==> config.mk <==
export PLATFORM = asap7
export DESIGN_NAME = lkt_sched_flat
export DESIGN_NICKNAME = d
export VERILOG_FILES = /design/src/rtl/lkt_sched_pkg.sv /design/src/rtl/lkt_sched_if.sv /design/src/rtl/lkt_sched_rr_arb.sv /design/src/rtl/lkt_sched.sv /design/src/flat_wrapper.sv
export SDC_FILE = /design/constraint.sdc
export NUM_CORES = 1
export LEC_CHECK = 0
export ABC_CLOCK_PERIOD_IN_PS = 540
export BUFFER_PORTS_ARGS = -buffer_cell BUFx2_ASAP7_75t_R
export CELL_PAD_IN_SITES_DETAIL_PLACEMENT = 0
export CELL_PAD_IN_SITES_GLOBAL_PLACEMENT = 1
export CORE_MARGIN = 2
export CORE_UTILIZATION = 43
export CORNER = TC
export DETAILED_ROUTE_END_ITERATION = 10
export HOLD_SLACK_MARGIN = 3.0
export PLACE_DENSITY = 0.95
export SYNTH_ARGS = -nofsm -noshare
export SYNTH_HDL_FRONTEND = slang
export SYNTH_SLANG_ARGS = --single-unit
==> constraint.sdc <==
# times in ps, capacitances in fF
create_clock -name clk -period 540 [get_ports clk]
set_input_delay 108 -clock clk [delete_from_list [all_inputs] [get_ports clk]]
set_output_delay 108 -clock clk [all_outputs]
set_load 2 [all_outputs]
==> src/rtl/lkt_sched_pkg.sv <==
// lkt_pkg: shared widths, scheduler state encoding and select-vector check helper
package lkt_pkg;
  localparam int LKT_RESULT_WIDTH = 3;
  localparam int LKT_NUM_LOOKUPS  = 8;
  localparam int LKT_NUM_CHOICES  = 2;
  localparam int LKT_NUM_REQ      = 4;
  localparam int LKT_DP_LATENCY   = 1;
  typedef enum logic [1:0] {IDLE, WAIT, RESP} lkt_sched_state_e;
  // A lookup's choice slice is legal only when exactly one choice is selected
  function automatic logic lkt_sel_onehot_ok(input logic [31:0] lane);
    return $countones(lane) == 1;
  endfunction
endpackage

==> src/rtl/lkt_sched_if.sv <==
// lkt_sched_if: config write, request and response channels of the lkt scheduler
interface lkt_sched_if #(
  parameter int RESULT_WIDTH = 3,
  parameter int NUM_LOOKUPS  = 8,
  parameter int NUM_CHOICES  = 2,
  parameter int NUM_REQ      = 4
);
  logic                                        cfg_we;
  logic                                        cfg_ready;
  logic [$clog2(NUM_LOOKUPS*NUM_CHOICES)-1:0]  cfg_addr;
  logic [RESULT_WIDTH-1:0]                     cfg_data;
  logic [NUM_REQ-1:0]                          req_valid;
  logic [NUM_REQ-1:0]                          req_ready;
  logic [NUM_REQ*NUM_LOOKUPS*NUM_CHOICES-1:0]  req_sel;
  logic                                        rsp_valid;
  logic                                        rsp_ready;
  logic [$clog2(NUM_REQ)-1:0]                  rsp_id;
  logic [RESULT_WIDTH*NUM_LOOKUPS-1:0]         rsp_data;
  logic                                        rsp_err;
  modport master (
    output cfg_we, cfg_addr, cfg_data, req_valid, req_sel, rsp_ready,
    input  cfg_ready, req_ready, rsp_valid, rsp_id, rsp_data, rsp_err
  );
  modport slave (
    input  cfg_we, cfg_addr, cfg_data, req_valid, req_sel, rsp_ready,
    output cfg_ready, req_ready, rsp_valid, rsp_id, rsp_data, rsp_err
  );
endinterface

==> src/rtl/lkt_sched_rr_arb.sv <==
// lkt_rr_arb: round-robin pick starting at ptr, wrapping from NUM_REQ-1 to 0
module lkt_rr_arb #(
  parameter int NUM_REQ = 4
) (
  input  logic [NUM_REQ-1:0]         req,
  input  logic [$clog2(NUM_REQ)-1:0] ptr,
  output logic [NUM_REQ-1:0]         gnt,
  output logic [$clog2(NUM_REQ)-1:0] idx
);
  // Scan offsets from farthest to nearest so the requester closest to ptr wins
  always_comb begin
    idx = '0;
    for (int i = NUM_REQ - 1; i >= 0; i--)
      if (req[(int'(ptr) + i) % NUM_REQ]) idx = $clog2(NUM_REQ)'((int'(ptr) + i) % NUM_REQ);
    gnt = (|req) ? NUM_REQ'(1) << idx : '0;
  end
endmodule

==> src/rtl/lkt_sched.sv <==
// lkt_sched: table owner, round-robin lookup scheduler and response returner (option: LKT_SCHED_SEL_CHECK_EN)
module lkt_sched
  import lkt_pkg::*;
#(
  parameter int RESULT_WIDTH = LKT_RESULT_WIDTH,
  parameter int NUM_LOOKUPS  = LKT_NUM_LOOKUPS,
  parameter int NUM_CHOICES  = LKT_NUM_CHOICES,
  parameter int NUM_REQ      = LKT_NUM_REQ,
  parameter int DP_LATENCY   = LKT_DP_LATENCY
) (
  input  logic                                             clk,
  input  logic                                             rst,
  lkt_sched_if.slave                                       bus,
  output logic [NUM_LOOKUPS*NUM_CHOICES*RESULT_WIDTH-1:0]  lookup_table_o,
  output logic [NUM_LOOKUPS*NUM_CHOICES-1:0]               input_o,
  input  logic [RESULT_WIDTH*NUM_LOOKUPS-1:0]              output_i
);
  localparam int NE = NUM_LOOKUPS * NUM_CHOICES;
  localparam int IW = $clog2(NUM_REQ);
  lkt_sched_state_e state, state_n;
  logic [IW-1:0] ptr, gid, idx;
  logic [NUM_REQ-1:0] gnt;
  logic [NE-1:0] sel_g;
  logic [3:0] cnt;
  logic [RESULT_WIDTH*NUM_LOOKUPS-1:0] rdata;
  logic gnt_en, sel_bad, err_q;
  lkt_rr_arb #(.NUM_REQ(NUM_REQ)) u_arb (.req(bus.req_valid), .ptr(ptr), .gnt(gnt), .idx(idx));
  assign sel_g = bus.req_sel[int'(idx)*NE +: NE];
`ifdef LKT_SCHED_SEL_CHECK_EN
  // Flag the grant when any lookup does not pick exactly one choice
  always_comb begin
    sel_bad = 1'b0;
    for (int l = 0; l < NUM_LOOKUPS; l++)
      if (!lkt_sel_onehot_ok(32'(sel_g[l*NUM_CHOICES +: NUM_CHOICES]))) sel_bad = 1'b1;
  end
`else
  assign sel_bad = 1'b0;
`endif
  assign bus.req_ready = gnt_en ? gnt : '0;
  assign bus.rsp_valid = state == RESP;
  assign bus.rsp_id    = gid;
  assign bus.rsp_data  = rdata;
  assign bus.rsp_err   = err_q;
  // State register
  always_ff @(posedge clk or posedge rst)
    if (rst) state <= IDLE;
    else     state <= state_n;
  // Next state; a config write in IDLE blocks the grant for that cycle
  always_comb begin
    state_n       = state;
    gnt_en        = 1'b0;
    bus.cfg_ready = 1'b0;
    case (state)
      IDLE: begin
        bus.cfg_ready = 1'b1;
        gnt_en        = !bus.cfg_we && (|bus.req_valid);
        state_n       = gnt_en ? (sel_bad ? RESP : WAIT) : IDLE;
      end
      WAIT:    state_n = (cnt == 4'd0) ? RESP : WAIT;
      RESP:    state_n = bus.rsp_ready ? IDLE : RESP;
      default: state_n = IDLE;
    endcase
  end
  // Table, issued select, latency counter, captured result and round-robin pointer
  always_ff @(posedge clk or posedge rst)
    if (rst) begin
      lookup_table_o <= '0;
      input_o        <= '0;
      rdata          <= '0;
      gid            <= '0;
      err_q          <= 1'b0;
      ptr            <= '0;
      cnt            <= '0;
    end else begin
      if (state == IDLE && bus.cfg_we) lookup_table_o[int'(bus.cfg_addr)*RESULT_WIDTH +: RESULT_WIDTH] <= bus.cfg_data;
      if (gnt_en) begin
        input_o <= sel_bad ? '0 : sel_g;
        gid     <= idx;
        cnt     <= 4'(DP_LATENCY);
        err_q   <= sel_bad;
        if (sel_bad) rdata <= '0;
      end
      if (state == WAIT) begin
        cnt <= cnt - 4'd1;
        if (cnt == 4'd0) rdata <= output_i;
      end
      if (state == RESP && bus.rsp_ready) begin
        input_o <= '0;
        ptr     <= (int'(gid) == NUM_REQ - 1) ? '0 : gid + 1'b1;
      end
    end
endmodule

==> src/flat_wrapper.sv <==
// flat-port wrapper written by rule: the top's interface ports become plain ports
module lkt_sched_flat import lkt_pkg::*;
#(
  parameter int RESULT_WIDTH = LKT_RESULT_WIDTH,
  parameter int NUM_LOOKUPS  = LKT_NUM_LOOKUPS,
  parameter int NUM_CHOICES  = LKT_NUM_CHOICES,
  parameter int NUM_REQ      = LKT_NUM_REQ,
  parameter int DP_LATENCY   = LKT_DP_LATENCY
)
  (clk, rst, lookup_table_o, input_o, output_i, bus_cfg_we, bus_cfg_addr, bus_cfg_data, bus_req_valid, bus_req_sel, bus_rsp_ready, bus_cfg_ready, bus_req_ready, bus_rsp_valid, bus_rsp_id, bus_rsp_data, bus_rsp_err);
  lkt_sched_if #(.RESULT_WIDTH(RESULT_WIDTH), .NUM_LOOKUPS(NUM_LOOKUPS), .NUM_CHOICES(NUM_CHOICES), .NUM_REQ(NUM_REQ)) bus_i ();
  input  logic clk;
  input  logic rst;
  output logic [NUM_LOOKUPS*NUM_CHOICES*RESULT_WIDTH-1:0] lookup_table_o;
  output logic [NUM_LOOKUPS*NUM_CHOICES-1:0] input_o;
  input  logic [RESULT_WIDTH*NUM_LOOKUPS-1:0] output_i;
  input wire logic [$bits(bus_i.cfg_we)-1:0] bus_cfg_we;
  input wire logic [$bits(bus_i.cfg_addr)-1:0] bus_cfg_addr;
  input wire logic [$bits(bus_i.cfg_data)-1:0] bus_cfg_data;
  input wire logic [$bits(bus_i.req_valid)-1:0] bus_req_valid;
  input wire logic [$bits(bus_i.req_sel)-1:0] bus_req_sel;
  input wire logic [$bits(bus_i.rsp_ready)-1:0] bus_rsp_ready;
  output wire logic [$bits(bus_i.cfg_ready)-1:0] bus_cfg_ready;
  output wire logic [$bits(bus_i.req_ready)-1:0] bus_req_ready;
  output wire logic [$bits(bus_i.rsp_valid)-1:0] bus_rsp_valid;
  output wire logic [$bits(bus_i.rsp_id)-1:0] bus_rsp_id;
  output wire logic [$bits(bus_i.rsp_data)-1:0] bus_rsp_data;
  output wire logic [$bits(bus_i.rsp_err)-1:0] bus_rsp_err;
  assign bus_i.cfg_we = bus_cfg_we;
  assign bus_i.cfg_addr = bus_cfg_addr;
  assign bus_i.cfg_data = bus_cfg_data;
  assign bus_i.req_valid = bus_req_valid;
  assign bus_i.req_sel = bus_req_sel;
  assign bus_i.rsp_ready = bus_rsp_ready;
  assign bus_cfg_ready = bus_i.cfg_ready;
  assign bus_req_ready = bus_i.req_ready;
  assign bus_rsp_valid = bus_i.rsp_valid;
  assign bus_rsp_id = bus_i.rsp_id;
  assign bus_rsp_data = bus_i.rsp_data;
  assign bus_rsp_err = bus_i.rsp_err;
  lkt_sched #(.RESULT_WIDTH(RESULT_WIDTH), .NUM_LOOKUPS(NUM_LOOKUPS), .NUM_CHOICES(NUM_CHOICES), .NUM_REQ(NUM_REQ), .DP_LATENCY(DP_LATENCY)) u_core (.clk(clk), .rst(rst), .bus(bus_i), .lookup_table_o(lookup_table_o), .input_o(input_o), .output_i(output_i));
endmodule
==> results.py, run 1 <==
metrics = {
    "die": {
        "die_area_um2": 306,
        "io_pins": 200,
        "die_h_um": 17.5,
        "num_rows": 49,
        "start_util": 0.441,
        "die_x_um": 17.5,
        "core_area_um2": 178,
    },
    "synth": {
        "synth.avg_cell_area_um2": 0.135,
        "yosysSeqAreaShare": 0.474,
        "ys_warn_count": 1,
        "syn_area_um2": 78.4,
        "synth.distinct_cells": 34,
        "ys_ff_latch": 98,
        "ys.flop_type": "DFFASRHQNx1",
        "async_flop_share": 1.00,
        "postSynthCellCount": 581,
    },
    "timing": {
        "hold-worst-slack_ps": 55.4,
        "min_period_ps": 459,
        "post-route-period-util": 0.850,
        "setup_viol": 0,
        "worst_slew_pin_slew_ps": 184,
        "finClkSkew_ps": 4.64,
        "maxClockFrequency_mhz": 2180,
        "hold_viol": 0,
        "worst_slack_ps": 80.9,
        "relSlewSlack": 0.425,
        "drv_slew": 0,
        "rsz0062_at_grt": "false",
        "finalSetupTns_ps": 0,
    },
    "cts": {
        "cts_max_path_buffers": 2,
        "clock_latency_ps": 66,
        "numClockSinks": 98,
        "postCtsSetupBuffers": 0,
        "cts_root_buffer": "BUFx4",
        "cts_tree": "done",
        "cts_resized": 0,
        "htreeDepth": 3,
        "cts_buffers": 9,
        "ctsHoldBuffers": 0,
        "clk_pin_slew_worst_paths_ps": 30,
    },
    "global_route": {
        "m3_usage": 0.147,
        "grt_max_degree": 57,
        "grtUsageTotal": 0.0815,
        "grt_pass1_wl_um": 3170,
        "grt_pass1_vias": 5887,
        "overflow": 0,
        "grt_busiest_layer": "M2",
        "grt_use_m4": 0.0466,
        "grt_use_m2": 0.170,
    },
    "routing": {
        "drtPass1Iterations": 4,
        "ant_nets": 0,
        "vias_per_cell": 6.77,
        "drt_iter0_drc": 188,
        "drcViolationCount": 0,
        "wl_per_cell_um": 2.21,
        "vias": 6481,
        "wirelength_um": 2110,
    },
    "layout": {
        "diodes": 0,
        "nFillCells": 999,
        "fin_cells": 958,
        "mostFrequentLayoutCell": "BUFx2",
        "area_growth_pct": 27.0,
        "layout-drive-gt1-share": 0.390,
        "finalNetCount": 958,
        "most-common-layout-cells": "BUFx2, INVx1, DFFASRHQNx1, TIEHIx1, AO21x1",
    },
    "placed_design": {
        "dpl.cell_count": 942,
        "port_buffers": 198,
        "place.gp.congestion": 0.577,
        "dp_hpwl_um": 1630,
        "post-place-ws_ps": 108,
    },
    "setup_path": {
        "worstSetupPathType": "reg2out",
        "rr_endpoint": "u_core.bus.rsp_data[23]",
        "r2r-start": "u_core.state[0]",
        "crit_required_ps": 432,
        "cp-end-kind": "primary output",
        "cp.arrival_ps": 351,
        "crit_path_start_kind": "flip-flop",
        "path_max_fanout": 17,
        "crit_chain": "NAND2x1 > OA211x2 > OR2x6 > AND2x2 > AND3x1 > BUFx2",
        "reg2regPathDepth": 5,
        "startpoint": "u_core.ptr[0]",
        "cp_slowest_cell": "DFFASRHQNx1",
        "max_stage_delay_ps": 84,
        "r2r_slack_ps": 208,
    },
    "power_and_ir_drop": {
        "p_leak_uw": 0.0647,
        "netSwitchingFraction": 0.382,
        "ir_drop_mv": 2.81,
        "power.net_switching_uw": 454,
        "power.density_nw_per_um2": 11900,
        "power_uw": 1190,
        "clockPowerShare": 0.109,
        "internal_power_uw": 735,
        "pwr-share-comb": 0.531,
        "sequentialPowerShare": 0.360,
    },
    "min_path": {
        "min_to": "u_core.lookup_table_o[46]",
        "holdCritPathClass": "reg2reg",
        "min-delay-start": "u_core.lookup_table_o[46]",
        "hold_path_depth": 1,
    },
    "status": {
        "status": "complete, no violations",
    },
    "flow_run": {
        "cap_viol_max_count": 0,
    },
}
-- cell type report --
| cell class | instances | area (µm²) | share of cell area |
|---|---|---|---|
| Tie cell | 99 | 4.33 | 0.0435 |
| Tap cell | 98 | 2.86 | 0.0287 |
| Multi-Input combinational cell | 334 | 33.2 | 0.333 |
| Inverter | 109 | 4.81 | 0.0483 |
| Sequential cell | 98 | 37.1 | 0.373 |
| Timing Repair Buffer | 204 | 15.0 | 0.151 |
| Clock inverter | 5 | 0.919 | 0.00922 |
| Clock buffer | 11 | 1.33 | 0.0133 |
-- per-layer routing --
metal / vias up / routed length, µm / share of wire
M1: 2422 / - / -
M4: 133 / 328 / 0.16
M6: 0 / 0 / 0
M7: - / 0 / 0
M5: 0 / 159 / 0.075
M3: 533 / 921 / 0.44
M2: 3393 / 704 / 0.33
-- cells by family (layout without fill, tap and decap cells) --
group	Yosys count	after routing	share of synthesized area
xor gates and xnor gates	1	1	0.00205
AOI/OAI and AO/OA	188	188	0.253
buffers and inverters	147	329	0.102
and+or+nand+nor	145	145	0.168
other	2	99	0.00112
DFF	98	98	0.474
-- worst max path at each step --
stage	end	cells past startpoint
global placement	bus_req_ready[0]	6
global route	bus_req_ready[3]	6
finish	bus_req_ready[1]	6
CTS	bus_req_ready[1]	6
floorplan	bus_req_ready[1]	7
detailed placement	bus_req_ready[2]	6
-- power groups by stage --
stage	clock (µW)	sequential, µW	combinational [µW]
2_1_floorplan	0	426	482
5_1_grt	139	434	665
6_report	130	428	631
3_3_place_gp	0	434	631
4_1_cts	132	428	637
3_5_place_dp	0	435	635
-- registers in the layout (all words and copies together), names as in the netlist --
name,count
u_core.bus.rsp_id,2
u_core.input_o,16
u_core.bus.rsp_data,24
u_core.lookup_table_o,48
u_core.state,2
u_core.ptr,2
u_core.cnt,4
-- Yosys cell counts (2+ instances only) --
library cell / number / area (µm²)
INVx1: 108 / 4.72
DFFASRHQNx1: 98 / 37.1
AO21x1: 71 / 6.21
OA21x2: 41 / 4.18
OA211x2: 34 / 3.97
BUFx2: 29 / 2.11
AND2x2: 28 / 2.45
NOR2x1: 26 / 2.27
AND3x1: 25 / 2.19
NAND2x1: 21 / 1.84
OR3x1: 20 / 1.75
AO32x1: 17 / 1.98
AO221x1: 16 / 2.33
AND4x1: 8 / 0.816
OR4x1: 6 / 0.612
BUFx3: 5 / 0.437
OR2x2: 5 / 0.437
AOI21x1: 3 / 0.350
OAI21x1: 3 / 0.350
AND5x1: 2 / 0.233
BUFx6f: 2 / 0.292
-- worst max-delay path, delay by kind of cell, from the launching register on --
kind,cells,cell delay [ps]
AOI/OAI and AO/OA,1,54
and+or+nand+nor,4,119
buffers and inverters,1,22
DFF,1,84
-- through the flow --
step | area, µm² | util
floorplan | 82.7 | -
global placement | 97.3 | 0.547
detailed placement | 97.3 | 0.547
CTS | 99.6 | 0.560
global route | 99.6 | 0.560
finish | 99.6 | 0.560
(Power assumes the default switching activity.)
==> run 2: changes to the inputs <==
--- a/config.mk
+++ b/config.mk
@@ -17,4 +17,6 @@
 export PLACE_DENSITY = 0.95
 export SYNTH_ARGS = -nofsm -noshare
 export SYNTH_HDL_FRONTEND = slang
+export SYNTH_HIERARCHICAL = 1
+export SYNTH_MINIMUM_KEEP_SIZE = 0
 export SYNTH_SLANG_ARGS = --single-unit
==> run 2 against run 1 <==
Against the previous run:
- clock power decreased by 10%
- power increased by 3.0%
- critical path depth decreased by 2
- worst setup slack improved by 21 ps
- cell count increased by 3.4%
- combinational power increased by 2%
- highest routed layer unchanged
==> results.py, run 2 <==
metrics = {
    "synth": {
        "async_flop_share": 1.00,
        "yosysSeqAreaShare": 0.465,
        "syn_area_um2": 79.9,
        "synth.distinct_cells": 34,
        "yosys.area.top_type_share": 0.465,
        "synthTopCellsByCount": "INVx1, NAND2x1, DFFASRHQNx1",
        "ys_warn_count": 34,
        "synth.avg_cell_area_um2": 0.129,
        "synth_most_common_cell": "INVx1",
        "ys_ff_latch": 98,
        "synth_area_leaders": "DFFASRHQNx1, NAND2x1, OA21x2",
        "yosysTopAreaCell": "DFFASRHQNx1",
        "postSynthCellCount": 619,
        "ys.flop_type": "DFFASRHQNx1",
    },
    "global_route": {
        "overflow": 0,
        "grt_use_m2": 0.153,
        "grt_pass1_vias": 5318,
        "grt_busiest_layer": "M2",
        "grt_max_degree": 77,
        "grt_pass1_wl_um": 2850,
        "grtUsageTotal": 0.0716,
        "grt_use_m4": 0.0438,
        "m3_usage": 0.126,
    },
    "cts": {
        "htreeDepth": 3,
        "cts_resized": 0,
        "ctsHoldBuffers": 0,
        "clock_latency_ps": 66,
        "numClockSinks": 98,
        "cts_tree": "done",
        "clk_pin_slew_worst_paths_ps": 30,
        "cts_root_buffer": "BUFx4",
        "cts_max_path_buffers": 2,
        "cts_buffers": 9,
        "postCtsSetupBuffers": 0,
    },
    "placed_design": {
        "place.gp.congestion": 0.551,
        "dpl.cell_count": 975,
        "port_buffers": 198,
        "post-place-ws_ps": 76.0,
        "dp_hpwl_um": 1480,
    },
    "power_and_ir_drop": {
        "ir_drop_mv": 2.68,
        "power_uw": 1220,
        "p_leak_uw": 0.0656,
        "power.density_nw_per_um2": 12300,
    },
    "setup_path": {
        "crit_required_ps": 432,
        "reg2regPathDepth": 9,
        "max_stage_delay_ps": 101,
        "startpoint": "u_core/state[1]",
        "crit_path_start_kind": "flip-flop",
        "cp.arrival_ps": 330,
        "worstSetupPathType": "reg2out",
        "r2r_slack_ps": 120,
        "cp_slowest_cell": "DFFASRHQNx1",
        "crit_chain": "AND2x4 > AND3x1 > AND2x2 > BUFx2",
        "r2r-start": "u_core/ptr[1]",
        "cp-end-kind": "primary output",
        "rr_endpoint": "u_core/input_o[9]",
        "path_max_fanout": 13,
    },
    "status": {
        "status": "complete, no violations",
    },
    "timing": {
        "finalSetupTns_ps": 0,
        "worst_slew_pin_slew_ps": 252,
        "relSlewSlack": 0.212,
        "hold_viol": 0,
        "rsz0062_at_grt": "false",
        "finClkSkew_ps": 5.18,
        "post-route-period-util": 0.812,
        "worst_slack_ps": 102,
        "min_period_ps": 438,
        "setup_viol": 0,
        "maxClockFrequency_mhz": 2280,
        "drv_slew": 0,
    },
    "layout": {
        "area_growth_pct": 24.6,
        "mostFrequentLayoutCell": "BUFx2",
        "regMostFlops": "u_core/lookup_table_o",
        "diodes": 0,
        "layout-drive-gt1-share": 0.370,
        "largest_register_ffs": 48,
        "finalNetCount": 991,
        "most-common-layout-cells": "BUFx2, INVx1, NAND2x1",
        "fin_cells": 991,
    },
    "routing": {
        "drtPass1Iterations": 4,
        "drt_iter0_drc": 167,
        "vias": 5998,
        "drcViolationCount": 0,
        "ant_nets": 0,
        "wl_per_cell_um": 1.91,
        "vias_per_cell": 6.05,
        "wirelength_um": 1890,
    },
    "die": {
        "io_pins": 200,
        "core_area_um2": 179,
        "start_util": 0.446,
        "die_x_um": 17.6,
        "num_rows": 49,
        "die_h_um": 17.6,
        "die_area_um2": 311,
    },
    "min_path": {
        "min_to": "u_core/bus.rsp_data[17]",
        "holdCritPathClass": "in2reg",
        "min-delay-start": "output_i[17]",
        "hold_path_depth": 2,
    },
    "flow_run": {
        "cap_viol_max_count": 0,
    },
}
-- run 2: cell count changes after synthesis, moves of 4 or more --
cell,change
NAND2x1,+88
AND2x2,-20
INVx1,+31
OA21x2,+20
NOR2x1,-5
OR2x2,-4
AO32x1,-15
OR4x1,-5
OR3x1,+16
AND3x1,-20
AO221x1,-15
OR5x1,+9
AO21x1,-42
-- run 2: logic make-up after synthesis --
kind of cell | Yosys count | synth area share
AO/OA/AOI/OAI | 132 | 0.171
other | 2 | 0.00109
flip-flops | 98 | 0.465
XOR/XNOR | 1 | 0.00201
AND/OR/NAND/NOR | 203 | 0.233
buffers and inverters | 183 | 0.128
-- run 2: area by class of cell --
type | count | area, µm²
fillers | 1067 | 79.7
flip-flops and latches | 98 | 37.1
multi-input cells | 336 | 32.5
repair buffers | 202 | 14.8
inverters | 142 | 6.33
tie cells | 99 | 4.33
well taps | 98 | 2.86
clock buffers | 13 | 1.31
clock inverters | 3 | 0.292
-- run 2: stage by stage --
stage	utilization	area (µm²)	hold slack (ps)
2_1_floorplan	-	84.2	64.5
3_3_place_gp	0.546	98.0	66.7
3_5_place_dp	0.546	98.0	66.3
4_1_cts	0.555	99.6	57.2
5_1_grt	0.555	99.6	53.1
6_report	0.555	99.6	59.9
-- run 2: metal layers --
layer  share of wire  wire length [µm]
M2              0.35               664
M3              0.43               813
M4              0.15               281
M5             0.070               133
M6                 0                 0
M7                 0                 0
-- run 2: how the worst max path moves through the flow --
stage / cells past startpoint / slack [ps] / endpoint
after floorplan: 10 / 172 / u_core/input_o[10]
after global placement: 9 / 80 / u_core/input_o[2]
after detailed placement: 9 / 76 / u_core/input_o[2]
after CTS: 4 / 94 / bus_req_ready[2]
after global routing: 4 / 83 / bus_req_ready[3]
final: 4 / 102 / bus_req_ready[3]
-- run 2: power breakdown --
group	switching, µW	internal, µW
Combinational	314	331
Sequential	80.2	383
Clock	72.2	44.9
-- run 2: worst max-delay path: cells and delay by family (launching register included) --
kind | cells | cell delay, ps
flip-flops | 1 | 101
AND/OR/NAND/NOR | 3 | 137
buffers and inverters | 1 | 22
==> run 3: changes to the inputs <==
--- a/config.mk
+++ b/config.mk
@@ -5,16 +5,16 @@
 export SDC_FILE = /design/constraint.sdc
 export NUM_CORES = 1
 export LEC_CHECK = 0
-export ABC_CLOCK_PERIOD_IN_PS = 540
+export ABC_CLOCK_PERIOD_IN_PS = 460
 export BUFFER_PORTS_ARGS = -buffer_cell BUFx2_ASAP7_75t_R
 export CELL_PAD_IN_SITES_DETAIL_PLACEMENT = 0
 export CELL_PAD_IN_SITES_GLOBAL_PLACEMENT = 1
 export CORE_MARGIN = 2
-export CORE_UTILIZATION = 43
+export CORE_UTILIZATION = 40
 export CORNER = TC
 export DETAILED_ROUTE_END_ITERATION = 10
 export HOLD_SLACK_MARGIN = 3.0
-export PLACE_DENSITY = 0.95
+export PLACE_DENSITY = 0.92
 export SYNTH_ARGS = -nofsm -noshare
 export SYNTH_HDL_FRONTEND = slang
 export SYNTH_HIERARCHICAL = 1
==> constraint.sdc (replaced) <==
# times in ps, capacitances in fF
create_clock -name clk -period 460 [get_ports clk]
set_input_delay 92 -clock clk [delete_from_list [all_inputs] [get_ports clk]]
set_output_delay 92 -clock clk [all_outputs]
set_load 2 [all_outputs]
==> run 3 against run 2 <==
Against the previous run:
- worst setup slack lost 31 ps
- sequential power grew 17%
- cell count grew 0.71%
- count of clock-buffer cells in the layout shrank 2
- flip-flop and latch count is the same
- non-clock buffer count grew 3
- wire length grew 3.4%
==> results.py, run 3 (synthesis gave the netlist of run 2 again) <==
metrics = {
    "die": {
        "die_h_um": 18.1,
        "num_rows": 51,
        "die_area_um2": 329,
        "die_x_um": 18.1,
        "core_area_um2": 193,
        "start_util": 0.413,
        "io_pins": 200,
    },
    "routing": {
        "wl_m3_um": 826,
        "wl_per_cell_um": 1.96,
        "wl_m4_um": 306,
        "drtPass1Iterations": 3,
        "ant_nets": 0,
        "m2_length_um": 723,
        "drcViolationCount": 0,
        "vias_per_cell": 6.14,
        "drt_iter0_drc": 177,
        "wirelength_um": 1960,
        "vias": 6123,
    },
    "global_route": {
        "overflow": 0,
        "grt_pass1_wl_um": 2970,
        "grt_max_degree": 66,
        "grt_pass1_vias": 5414,
        "grtUsageTotal": 0.0705,
    },
    "layout": {
        "most-common-layout-cells": "BUFx2, INVx1, NAND2x1",
        "layout-drive-gt1-share": 0.372,
        "largest_register_ffs": 48,
        "seq_area_um2": 37.1,
        "multi_input_area_um2": 32.5,
        "finalNetCount": 994,
        "regMostFlops": "u_core/lookup_table_o",
        "nFillCells": 1090,
        "mostFrequentLayoutCell": "BUFx2",
        "area_growth_pct": 25.8,
        "stdcell_area_um2": 101,
        "diodes": 0,
    },
    "setup_path": {
        "crit_required_ps": 368,
        "crit_chain": "AND2x4 > AND3x1 > AND2x2 > BUFx2",
        "max_stage_delay_ps": 74,
        "reg2regPathDepth": 10,
        "path_max_fanout": 15,
        "r2r-start": "u_core/ptr[0]",
        "cp-end-kind": "primary output",
        "rr_endpoint": "u_core/input_o[14]",
        "cp.arrival_ps": 297,
        "cp_slowest_cell": "AND3x1",
        "r2r_slack_ps": 74,
        "worstSetupPathType": "reg2out",
        "crit_path_start_kind": "flip-flop",
    },
    "flow_run": {
        "cap_viol_max_count": 0,
    },
    "placed_design": {
        "dpl-instance-area_um2": 98.5,
        "port_buffers": 198,
        "place.gp.congestion": 0.551,
        "dp_hpwl_um": 1500,
    },
    "cts": {
        "cts_resized": 0,
        "cts_tree": "done",
        "cts_max_path_buffers": 2,
        "cts_buffers": 9,
        "clk_pin_slew_worst_paths_ps": 31,
        "cts_root_buffer": "BUFx4",
        "postCtsSetupBuffers": 0,
        "clock_latency_ps": 66,
        "htreeDepth": 3,
        "numClockSinks": 98,
        "ctsHoldBuffers": 0,
    },
    "timing": {
        "post-route-period-util": 0.845,
        "hold_viol": 0,
        "worst_slew_pin_slew_ps": 210,
        "finalSetupTns_ps": 0,
        "rsz0062_at_grt": "false",
        "drv_slew": 0,
        "finClkSkew_ps": 4.28,
        "min_period_ps": 389,
        "maxClockFrequency_mhz": 2570,
        "setup_viol": 0,
        "relSlewSlack": 0.345,
    },
    "min_path": {
        "min_to": "u_core/bus.rsp_data[7]",
        "min-delay-start": "output_i[7]",
        "holdCritPathClass": "in2reg",
        "hold_path_depth": 2,
    },
    "power_and_ir_drop": {
        "p_leak_uw": 0.0668,
        "power.density_nw_per_um2": 14500,
        "ir_drop_mv": 3.37,
    },
    "status": {
        "status": "complete, no violations",
    },
}
-- run 3: per-stage QoR --
step	std cells	total power, µW	setup slack [ps]	hold slack (ps)	util
6_report	998	1460	71.1	42.7	0.520
5_1_grt	998	1520	57.3	36.0	0.520
4_1_cts	998	1470	66.8	39.5	0.520
3_5_place_dp	982	1320	70.9	66.4	0.509
3_3_place_gp	982	1320	71.1	66.7	0.509
2_1_floorplan	716	1140	101	64.5	-
-- run 3: worst max-delay path by stage --
stage,slack (ps),end,depth (start not counted),startpoint
2_1_floorplan,101,u_core/input_o[10],11,u_core/ptr[0]
3_3_place_gp,71,u_core/input_o[14],10,bus_req_valid[3]
3_5_place_dp,71,u_core/input_o[15],10,bus_req_valid[3]
4_1_cts,67,bus_req_ready[0],4,u_core/state[1]
5_1_grt,57,bus_req_ready[3],7,u_core/ptr[1]
6_report,71,bus_req_ready[0],4,u_core/state[1]
-- run 3: cell type report --
type / count / area share
inverter: 142 / 0.0629
tap: 102 / 0.0296
sequential: 98 / 0.370
timing repair buffer: 205 / 0.151
clock buffer: 11 / 0.0132
multi-input combinational: 336 / 0.323
clock inverter: 5 / 0.00725
tie: 99 / 0.0431
-- run 3: per-layer routing --
metal / up-vias / track usage
M1: 2384 / -
M5: 2 / 0.0248
M7: - / 0
M3: 430 / 0.122
M2: 3208 / 0.152
M6: 0 / 0
M4: 99 / 0.0516
-- run 3: critical path, delay by kind of cell (launching register included) --
family	cells	cell delay [ps]
AND/OR/NAND/NOR	3	140
buffers and inverters	1	23
flip-flops	1	66
-- run 3: report_power, final --
group / total [µW] / internal [µW] / leakage, µW / switching (µW)
Sequential: 540 / 449 / 0.0182 / 91.7
Clock: 154 / 60.7 / 0.00234 / 93.2
Combinational: 767 / 391 / 0.0463 / 376
Total: 1460 / 900 / 0.0668 / 561
